**src/rtl/seg_pkg.sv**
```systemverilog
// Shared definitions for the multiplexed seven-segment display block.
// Contents: digit geometry, scan FSM state encoding, write requester IDs and
// a helper producing the active-low anode pattern for a digit index.
package seg_pkg;

  localparam int unsigned NUM_DIGITS = 4;
  localparam int unsigned DIGIT_W    = 4;

  typedef enum logic {
    ST_BLANK = 1'b0,
    ST_ON    = 1'b1
  } scan_state_e;

  typedef enum logic {
    REQ_CPU = 1'b0,
    REQ_SW  = 1'b1
  } req_id_e;

  // Active-low anode enables with only the selected digit driven low.
  function automatic logic [NUM_DIGITS-1:0] an_for_digit(input logic [1:0] idx);
    an_for_digit = ~(NUM_DIGITS'(1) << idx);
  endfunction

endpackage

```
**src/rtl/seg_wr_arb.sv**
```systemverilog
// Two-way round-robin arbiter for the digit buffer write port.
// Ports:
//   clk_i, rst_i          clock, asynchronous active-high reset
//   cpu_req_i, sw_req_i   requests, held by the requester until its grant
//   cpu_win_o, sw_win_o   combinational: this requester commits at the coming edge
//   cpu_gnt_o, sw_gnt_o   registered one-cycle grant pulses following the commit
module seg_wr_arb
  import seg_pkg::*;
(
  input  logic clk_i,
  input  logic rst_i,
  input  logic cpu_req_i,
  input  logic sw_req_i,
  output logic cpu_win_o,
  output logic sw_win_o,
  output logic cpu_gnt_o,
  output logic sw_gnt_o
);

  logic    cpu_gnt_q, sw_gnt_q;
  req_id_e rr_last_q;
  logic    cpu_elig, sw_elig, contend;

  // A request seen while its own grant is high is the tail of the committed
  // one, so it is not eligible again until the grant drops.
  assign cpu_elig  = cpu_req_i & ~cpu_gnt_q;
  assign sw_elig   = sw_req_i & ~sw_gnt_q;
  assign contend   = cpu_elig & sw_elig;
  assign cpu_win_o = cpu_elig & (~sw_elig | (rr_last_q == REQ_SW));
  assign sw_win_o  = sw_elig & ~cpu_win_o;

  always_ff @(posedge clk_i or posedge rst_i) begin
    if (rst_i) begin
      cpu_gnt_q <= 1'b0;
      sw_gnt_q  <= 1'b0;
      rr_last_q <= REQ_SW;
    end else begin
      cpu_gnt_q <= cpu_win_o;
      sw_gnt_q  <= sw_win_o;
      // Priority only rotates when both sides actually contended.
      if (contend) begin
        rr_last_q <= cpu_win_o ? REQ_CPU : REQ_SW;
      end
    end
  end

  assign cpu_gnt_o = cpu_gnt_q;
  assign sw_gnt_o  = sw_gnt_q;

endmodule

```
**src/rtl/seg_scan_ctrl.sv**
```systemverilog
// Scan controller and write arbiter for a 4-digit multiplexed seven-segment display.
// Holds a 4x4-bit digit buffer written by the CPU (one digit) or the switches (all
// digits), and time-multiplexes it onto one hex decoder with blanking between digits.
// Ports:
//   CLK, RST                  clock, asynchronous active-high reset
//   cpu_req/digit/data, gnt   single-digit write, gnt pulses once when committed
//   sw_req/data, sw_gnt       bulk 16-bit load, digit3..0 = sw_data[15:12]..[3:0]
//   digit_val                 nibble of the digit currently lit
//   AN                        active-low anode enables, at most one low
//   scan_idx                  index of the digit currently scanned
module seg_scan_ctrl
  import seg_pkg::*;
#(
  parameter int unsigned DIV       = 50_000,
  parameter int unsigned BLANK_CYC = 500
) (
  input  logic        CLK,
  input  logic        RST,
  input  logic        cpu_req,
  input  logic [1:0]  cpu_digit,
  input  logic [3:0]  cpu_data,
  output logic        cpu_gnt,
  input  logic        sw_req,
  input  logic [15:0] sw_data,
  output logic        sw_gnt,
  output logic [3:0]  digit_val,
  output logic [3:0]  AN,
  output logic [1:0]  scan_idx
);

  localparam int unsigned CntW = (DIV > 1) ? $clog2(DIV) : 1;
  localparam logic [CntW-1:0] OnLast    = CntW'(DIV - 1);
  localparam logic [CntW-1:0] BlankLast = CntW'(BLANK_CYC - 1);

  logic [NUM_DIGITS-1:0][DIGIT_W-1:0] digits_q;
  scan_state_e                        state_q;
  logic [CntW-1:0]                    cnt_q;
  logic [1:0]                         scan_idx_q;
  logic [DIGIT_W-1:0]                 digit_val_q;
  logic [NUM_DIGITS-1:0]              an_q;
  logic                               cpu_win, sw_win;

  seg_wr_arb u_wr_arb (
    .clk_i     (CLK),
    .rst_i     (RST),
    .cpu_req_i (cpu_req),
    .sw_req_i  (sw_req),
    .cpu_win_o (cpu_win),
    .sw_win_o  (sw_win),
    .cpu_gnt_o (cpu_gnt),
    .sw_gnt_o  (sw_gnt)
  );

  // The arbiter guarantees at most one winner per edge.
  always_ff @(posedge CLK or posedge RST) begin
    if (RST) begin
      digits_q <= '0;
    end else if (cpu_win) begin
      digits_q[cpu_digit] <= cpu_data;
    end else if (sw_win) begin
      digits_q <= sw_data;
    end
  end

  // Scan FSM. digit_val is captured only at BLANK->ON so a digit never changes
  // while lit; a write landing on that same edge is seen on the next frame.
  always_ff @(posedge CLK or posedge RST) begin
    if (RST) begin
      state_q     <= ST_BLANK;
      cnt_q       <= '0;
      scan_idx_q  <= '0;
      digit_val_q <= '0;
      an_q        <= '1;
    end else begin
      case (state_q)
        ST_BLANK: begin
          if (cnt_q == BlankLast) begin
            state_q     <= ST_ON;
            cnt_q       <= '0;
            digit_val_q <= digits_q[scan_idx_q];
            an_q        <= an_for_digit(scan_idx_q);
          end else begin
            cnt_q <= cnt_q + CntW'(1);
          end
        end
        ST_ON: begin
          if (cnt_q == OnLast) begin
            state_q    <= ST_BLANK;
            cnt_q      <= '0;
            scan_idx_q <= scan_idx_q + 2'd1;
            an_q       <= '1;
          end else begin
            cnt_q <= cnt_q + CntW'(1);
          end
        end
        default: begin
          state_q <= ST_BLANK;
          cnt_q   <= '0;
          an_q    <= '1;
        end
      endcase
    end
  end

  assign digit_val = digit_val_q;
  assign AN        = an_q;
  assign scan_idx  = scan_idx_q;

endmodule

```
**config.mk**
```make
export PLATFORM = ihp-sg13g2
export DESIGN_NAME = seg_scan_ctrl
export DESIGN_NICKNAME = d
export VERILOG_FILES = /design/src/rtl/seg_pkg.sv /design/src/rtl/seg_wr_arb.sv /design/src/rtl/seg_scan_ctrl.sv
export SDC_FILE = /design/constraint.sdc
export NUM_CORES = 1
export LEC_CHECK = 0
export BUFFER_PORTS_ARGS = -buffer_cell sg13g2_buf_2
export CAP_MARGIN = 5
export CORE_AREA = 20 20 89 159
export CTS_BUF_LIST = sg13g2_buf_4 sg13g2_buf_8 sg13g2_buf_16
export CTS_CLUSTER_DIAMETER = 30
export DETAILED_ROUTE_END_ITERATION = 6
export DIE_AREA = 0 0 109 179
export MAX_ROUTING_LAYER = Metal4
export PLACE_DENSITY_LB_ADDON = 0.3
export SLEW_MARGIN = 5
export SYNTH_ARGS = -nofsm -noshare
export SYNTH_HDL_FRONTEND = slang
export SYNTH_SLANG_ARGS = --single-unit
```
**constraint.sdc**
```tcl
create_clock -name CLK -period 2.8 [get_ports CLK]
set_input_delay 0.28 -clock CLK [delete_from_list [all_inputs] [get_ports CLK]]
set_output_delay 0.28 -clock CLK [all_outputs]
set_load 0.05 [all_outputs]
```
=== Word level (Yosys, flattened, before mapping) ===
Cells that the tools add are included.

* Magnitude comparators: 3
* Equal/unequal tests: 4
* Mux-type cells: 17
* $mul: 0
* Reductions and logical operators: 5
* Bitwise operators: 12
* Div/mod/pow operators: 0
* Shift-type cells: 1
* $add $sub $neg: 2

{| class="wikitable"
|+ Operator list
! kind !! number
|-
| 16-bit two-way mux || 4
|-
| 16-bit one-hot mux with 2 select lines || 1
|-
| 16-bit by 1-bit adder with 16-bit output, second input constant || 1
|-
| 16-bit bitwise mux || 1
|-
| 16-bit equality test, second input constant || 1
|-
| 16-bit by 9-bit equality test with 1-bit output, second input constant || 1
|-
| 4-bit two-way mux || 4
|-
| 4-bit binary-select mux with 2-bit select || 1
|-
| 4-bit demux with 2-bit select || 1
|-
| 4-bit one-hot mux with 2 select lines || 1
|-
| 2-bit by 3-bit < comparator with 1-bit output, second input constant || 2
|-
| 2-bit AND reduction || 3
|-
| 1-bit bitwise AND || 5
|-
| 1-bit inverter || 5
|-
| 4-bit inverter || 1
|-
| 1-bit by 2-bit << shifter with 4-bit output, first input constant || 1
|-
| 1-bit two-way mux || 3
|-
| 2-bit by 1-bit adder with 2-bit output, second input constant || 1
|-
| 2-bit by 1-bit greater-or-equal comparator with 1-bit output, second input constant || 1
|-
| 2-bit by 1-bit inequality test with 1-bit output, second input constant || 1
|-
| 2-bit inequality test, second input constant || 1
|-
| 1-bit one-hot mux with 2 select lines || 1
|-
| 2-bit nonzero test || 1
|-
| 1-bit logical AND || 1
|-
| 1-bit OR || 1
|}

* Bits in latches: 0
* Register bits: 46
* Bits of input ports: 26
* Logic and storage cells: 56
* Memory bits (writable): 0
* Memories: 0
* Output and inout bits: 12
* Bits in read-only memories: 0

=== Logic depth before layout (Yosys ltp) ===
Gate-level depths: netlist of the first run.

* Depth after elaboration: 9
* Gate-level depth with buffers: 6
* Gate-level depth less buffers: 4

=== Modules after synthesis ===
Synthesis of the first run repeated with hierarchy kept, for this count alone.

* Cell total of the unflattened synthesis: 213
* Area, all modules: 4115.1 µm²

{| class="wikitable"
|+ By module, submodules not included
! module !! area an instance (µm²) !! times used !! cells an instance !! seq. area each (µm²)
|-
| seg_scan_ctrl || 3886.4 || 1 || 202 || 2106.5
|-
| seg_wr_arb || 228.6 || 1 || 11 || 147.0
|}

=== Least setup slack after synthesis of the first run ===
No wires, ideal clock.

* Path kind: reg-to-reg
* From: register cnt_q[5]
* To: register digit_val_q[0] (netlist: digit_val[0])
* Data required time: 2.677 ns
* Cell stages (with the launch flop): 6
* Path buffers: 1
* Clock period less this slack: 1.181 ns
* Arrival time: 1.057 ns
* Setup time: 0.123 ns
* Path slack: 1.619 ns
* Cells stage by stage: dfrbpq_1 > nand4_1 > nor3_1 > and3_1 > buf_4 > mux2_1

* Word-level cells in the longest chain between the ends: 2

{| class="wikitable"
|+ Ends and longest elaborated chain
! what !! RTL line !! source
|-
| start: declaration || seg_scan_ctrl.sv:37 || <nowiki>logic [CntW-1:0] cnt_q;</nowiki>
|-
| start signal: assignment || seg_scan_ctrl.sv:83 || <nowiki>cnt_q <= cnt_q + CntW'(1);</nowiki>
|-
| start signal: assignment || seg_scan_ctrl.sv:93 || <nowiki>cnt_q <= cnt_q + CntW'(1);</nowiki>
|-
| 16-bit by 9-bit equality test with 1-bit output || seg_scan_ctrl.sv:77 || <nowiki>if (cnt_q == BlankLast) begin</nowiki>
|-
| 2-bit AND reduction (no source line) || n/a ||
|-
| end signal: assignment || seg_scan_ctrl.sv:80 || <nowiki>digit_val_q <= digits_q[scan_idx_q];</nowiki>
|-
| end: declaration || seg_scan_ctrl.sv:39 || <nowiki>logic [DIGIT_W-1:0] digit_val_q;</nowiki>
|}

No other way between the ends.
A chain may end at the register's enable or synchronous reset.

=== Worst setup path after layout of the first run ===
* From: register cnt_q[4]
* To: register digit_val_q[3] (netlist: digit_val[3])

The elaborated chain is that of the path after synthesis.

==> results.cfg, run 1 <==
[cells_and_area]
n_fill_cell = 568
seq_area_sq_um = 2250
syn2layout_area_growth_pct = 11.5
multi_input_area_sq_um = 1910
num_antenna_cells = 0
final_nets = 325
drive_gt1_frac = 0.171

[place]
finalWeightedCongestion = 0.657
dp_hpwl_mm = 6.38
port_buffers = 37

[sta]
drv_fanout = 0
skew_ns = 0.00463
max_freq_mhz = 689
rsz0062_at_grt = false
tns_ns = 0
period_needed_ns = 1.45
hold_viol_final = 0
post-route-period-util = 0.518
setup_violations = 0
relSlewSlack = 0.839
drv_slew = 0
worst_pin_slew_ns = 0.404

[worst_setup_path]
critPathSlowestCell = and3_1
path_cells = nand4_1, nor3_1, and3_1, mux2_1
worst-path-buf-inv = 0
r2r_end = digit_val[3]
path_max_fanout = 8
crit_arrival_ns = 1.56
reg2reg_depth = 4
cp-start-kind = flip-flop
reg2reg_slack_ns = 1.35
cp.depth = 4
crit_start = cnt_q[4]
setup.worst_path.end = digit_val[3]
critPathCaptureType = flip-flop
reg2reg_from = cnt_q[4]
worstSetupPathType = flip-flop to flip-flop
crit_family = simple AND/OR/NAND/NOR gates
critPathMaxStageDelay_ns = 0.33
required_ns = 2.91

[logic_synthesis]
yosysWarnings = 1
synth.distinct_cells = 30
synthTopCellsByCount = dfrbpq_1, inv_1, o21ai_1, a21o_1, a22oi_1
synth_top_area_frac = 0.512
synth.avg_cell_area_sq_um = 17.9
seq_area_frac_synth = 0.512
synth-seq-cells = 46
synthFlopType = dfrbpq_1
netlist_area_sq_um = 4400
syn_nets = 272
synth_cells = 246
synth.area.top_cells = dfrbpq_1, a21o_1, o21ai_1
synth_area_leader_cell = dfrbpq_1
synth_most_common_cell = dfrbpq_1

[clocking]
cts_tree = built
worstSkewPairLatency_ns = 0.23
cts_buffers = 9
cts_root_buf = buf_4
cts_resized = 0
postCtsHoldBufs = 0
clk_pin_slew_ns = 0.05
h-tree-depth = 3
post-cts-setup-buffers = 0
cts.sinks = 46
clock_path_buffers = 2

[power_and_ir_drop]
powerDensity_nw_per_um2 = 293
pwr-share-seq = 0.701
p_switching_mw = 0.260
power_mw = 1.44
swShare = 0.181
total_leakage_power_nw = 291
power_frac_comb = 0.121
worst_ir_drop_vdd_uv = 6070
p_int_mw = 1.18
power_frac_clock = 0.178

[route]
drc = 0
wl_metal3_mm = 2.71
wirelength_mm = 7.94
wl_metal4_microns = 781
drtIter0Drc = 129
vias = 2004
wl_metal2_mm = 4.44
antenna_left = 0
wl_per_cell_microns = 26.6
firstDrtPassIters = 4
via_per_inst = 6.70

[global_route]
track_usage = 0.0865
antenna_found_initial = 0
grt_max_degree = 9
grt_pass1_wl_mm = 12.8
overflow = 0
grt_pass1_vias = 1968

[status]
status = finished clean

[floorplan]
start_util = 0.471
core_sq_um = 9340
rows = 36
tap_cells = 0
dieHeight_microns = 179
num_io_pins = 38
die_w_microns = 109
die_area_sq_um = 19500

[min_path]
hp-class = flip-flop to flip-flop

[job]
maxCapViolations = 0
per-stage QoR:
step	cells	util	area, sq um	hold WS, ns	setup WS, ns
final	299	0.525	4910	0.280	1.35
after CTS	299	0.525	4910	0.285	1.36
after global placement	288	0.510	4770	0.270	1.38
after floorplan	246	-	4400	0.260	1.51
after detailed placement	288	0.510	4770	0.273	1.38
after global routing	299	0.525	4910	0.280	1.19
how the worst min path moves through the flow:
| stage | start | endpoint | slack (ns) | cells past startpoint |
|---|---|---|---|---|
| after floorplan | u_wr_arb.rr_last_q | u_wr_arb.rr_last_q | 0.26 | 1 |
| after global routing | sw_req | u_wr_arb.sw_gnt_o | 0.28 | 3 |
| after CTS | cpu_data[2] | digits_q[14] | 0.29 | 3 |
| after detailed placement | u_wr_arb.rr_last_q | u_wr_arb.rr_last_q | 0.27 | 1 |
| after global placement | u_wr_arb.rr_last_q | u_wr_arb.rr_last_q | 0.27 | 1 |
| final | u_wr_arb.rr_last_q | u_wr_arb.rr_last_q | 0.28 | 1 |
flip-flops by register name, summed over array words and instances (netlist names), 2 cells and up:
name and flops:
scan_idx 2, digit_val 4, digits_q 16, cnt_q 16
AN 4
area by class of cell:
class	count	area share
clock buffers	9	0.0266
repair buffers	54	0.0939
inverters	26	0.0288
multi-input cells	162	0.389
flip-flops and latches	46	0.459
clock inverters	2	0.00222
worst reg2reg max path, stage by stage, from the launching register on:
cell and delay [ns]:
dfrbpq_1 0.25, nand4_1 0.29, nor3_1 0.24, and3_1 0.33
mux2_1 0.21
power by group through the flow:
stage | Sequential, mW | Combinational (mW) | Clock [mW]
after floorplan | 1.02 | 0.118 | 0
after global placement | 1.02 | 0.172 | 0
after detailed placement | 1.02 | 0.173 | 0
after CTS | 1.01 | 0.174 | 0.265
after global routing | 1.01 | 0.194 | 0.290
final | 1.01 | 0.174 | 0.256
routing by layer:
layer / global-route usage / vias up / part of all wire
Metal1: - / 1036 / -
Metal2: 0.184 / 885 / 0.56
Metal3: 0.0702 / 83 / 0.34
Metal4: 0.0118 / 0 / 0.098
Metal5: - / - / 0
placed cells by master, fill, tap and decap left out, drive strengths merged, types with 3 or more instances in the layout:
cell type   n
buf        63
dfrbpq     46
inv        28
o21ai      24
a21o       19
a22oi      16
xnor2      11
nand2      10
nand3      10
nand4       9
nor2        9
nor4        6
xor2        5
and3        5
mux4        4
nor3        4
mux2        4
and4        4
nor2b       4
nand3b      4
a221oi      4
and2        3
or2         3
kinds of logic (layout without fill, tap and decap cells):
family	after synthesis	count (layout)	share of synthesized area
AO/OA/AOI/OAI	65	65	0.161
buffers and inverters	38	91	0.0540
AND/OR/NAND/NOR	73	73	0.169
flip-flops	46	46	0.512
multiplexers	8	8	0.0511
XOR/XNOR	16	16	0.0528
Note: power is estimated with default switching activity, not from simulation.
==> inputs of run 2 (changes only) <==
==> constraint.sdc (replaced) <==
create_clock -name CLK -period 1.36 [get_ports CLK]
set_input_delay 0.136 -clock CLK [delete_from_list [all_inputs] [get_ports CLK]]
set_output_delay 0.136 -clock CLK [all_outputs]
set_load 0.05 [all_outputs]
==> run 2 against run 1 <==
  * Design area up 3.3%
  * Clock skew about the same
  * Largest power group unchanged
  * Critical path depth unchanged
  * First-iteration DRC count up 5.4%
  * Count of clock-buffer cells in the layout unchanged
  * Maximum frequency up 18%
  * Critical path type unchanged
  * Highest routed layer unchanged
  * Critical endpoint is now digit_val[2]
  * Sequential power up 100%
==> results.cfg, run 2 (synthesis gave the netlist of run 1 again) <==
[floorplan]
num_io_pins = 38
dieHeight_microns = 179
start_util = 0.471
core_sq_um = 9340
die_w_microns = 109
tap_cells = 0
rows = 36
die_area_sq_um = 19500

[worst_setup_path]
crit_arrival_ns = 1.33
reg2reg_from = cnt_q[1]
crit_start = cnt_q[1]
cp-start-kind = flip-flop
r2r_end = digit_val[2]
reg2reg_depth = 4
path_max_fanout = 6
critPathCaptureType = flip-flop
setup.worst_path.end = digit_val[2]
required_ns = 1.46
worstSetupPathType = flip-flop to flip-flop
reg2reg_slack_ns = 0.13

[min_path]
hp-class = primary input to flip-flop

[sta]
skew_ns = 0.00481
setup_violations = 0
tns_ns = 0
post-route-period-util = 0.901
rsz0062_at_grt = false
relSlewSlack = 0.890
period_needed_ns = 1.23
worst_pin_slew_ns = 0.275
hold_viol_final = 0
max_freq_mhz = 816
drv_fanout = 0
drv_slew = 0
worst_hold_slack_ns = 0.163

[route]
firstDrtPassIters = 4
drtIter0Drc = 136
wirelength_mm = 8.40
wl_per_cell_microns = 26.8
wl_metal2_mm = 4.90
antenna_left = 0
via_per_inst = 6.71
wl_metal3_mm = 2.90
vias = 2108
wl_metal4_microns = 606
drc = 0

[global_route]
overflow = 0
grt_pass1_wl_mm = 12.9
grt_max_degree = 9
grt_pass1_vias = 1893
track_usage = 0.0874
antenna_found_initial = 0

[clocking]
post-cts-setup-buffers = 0
h-tree-depth = 3
cts_buffers = 9
clock_path_buffers = 2
worstSkewPairLatency_ns = 0.22
cts_root_buf = buf_4
clk_pin_slew_ns = 0.04
cts_tree = built
cts.sinks = 46

[cells_and_area]
final_cell_mix = dfrbpq_1, buf_2, buf_1
seq_area_sq_um = 2250
n_fill_cell = 544
final_util = 0.543
reg_top3 = cnt_q (16), digits_q (16)
final_nets = 340
layout_commonest_cell = dfrbpq_1
syn2layout_area_growth_pct = 15.1
multi_input_area_sq_um = 1940
drive_gt1_frac = 0.178
num_antenna_cells = 0

[job]
maxCapViolations = 0

[power_and_ir_drop]
worst_ir_drop_vdd_uv = 5200
pwr-share-seq = 0.698
total_leakage_power_nw = 287
power_frac_comb = 0.125
p_switching_mw = 0.542
power_frac_clock = 0.177
powerDensity_nw_per_um2 = 586
swShare = 0.182
p_int_mw = 2.43

[place]
finalWeightedCongestion = 0.661
port_buffers = 37
dp_hpwl_mm = 6.80

[status]
status = finished clean
==> run 2: cell types whose count changed in the layout (fill, tap and decap cells not counted) <==
cell | before | now
buf_1 | 16 | 29
nor4_2 | 2 | 5
buf_2 | 38 | 39
buf_8 | 0 | 1
nor4_1 | 4 | 1
==> run 2: worst min path at each step <==
| stage | from | endpoint | slack (ns) | cells past startpoint |
|---|---|---|---|---|
| floorplan | u_wr_arb.rr_last_q | u_wr_arb.rr_last_q | 0.26 | 1 |
| global placement | u_wr_arb.rr_last_q | u_wr_arb.rr_last_q | 0.27 | 1 |
| detailed placement | u_wr_arb.rr_last_q | u_wr_arb.rr_last_q | 0.27 | 1 |
| CTS | sw_data[4] | digits_q[4] | 0.15 | 4 |
| global route | cpu_data[2] | digits_q[2] | 0.15 | 3 |
| finish | sw_data[4] | digits_q[4] | 0.16 | 4 |
==> run 2: routing by layer <==
layer | vias up | part of all wire | global-route usage
Metal1 | 1063 | - | -
Metal2 | 945 | 0.58 | 0.199
Metal3 | 100 | 0.34 | 0.0680
Metal4 | 0 | 0.072 | 0.00308
Metal5 | - | 0 | -
==> run 2: worst max-delay path: stages (launching register included) <==
cell and delay (ns):
dfrbpq_1 0.24, nand2_1 0.19, nor3_1 0.20, and3_1 0.27, mux2_1 0.20
==> run 2: timing repair <==
item                                    in CTS  in global routing
resized for setup                            0                  3
endpoints found under the setup margin       0                  3
hold buffers                                 0                  0
==> run 2: power by group through the flow <==
| stage | registers, mW | clock network (mW) | logic (mW) |
|---|---|---|---|
| after floorplan | 2.09 | 0 | 0.243 |
| after global placement | 2.09 | 0 | 0.366 |
| after detailed placement | 2.10 | 0 | 0.369 |
| after CTS | 2.08 | 0.543 | 0.370 |
| after global routing | 2.08 | 0.591 | 0.409 |
| final | 2.07 | 0.527 | 0.371 |
==> run 2: through the flow <==
stage | power (mW) | worst slack [ns] | instances | cell area [sq um]
6_report | 2.97 | 0.134 | 314 | 5070
2_1_floorplan | 2.34 | 0.179 | 246 | 4400
3_3_place_gp | 2.46 | 0.0729 | 303 | 4890
5_1_grt | 3.09 | 0.0358 | 314 | 5070
4_1_cts | 2.99 | 0.0623 | 314 | 5030
3_5_place_dp | 2.47 | 0.0751 | 303 | 4890
==> run 2: layout make-up <==
type                    instances  area share
clock buffers                   9      0.0258
repair buffers                 69       0.116
flip-flops and latches         46       0.445
inverters                      26      0.0279
multi-input cells             162       0.383
clock inverters                 2     0.00215
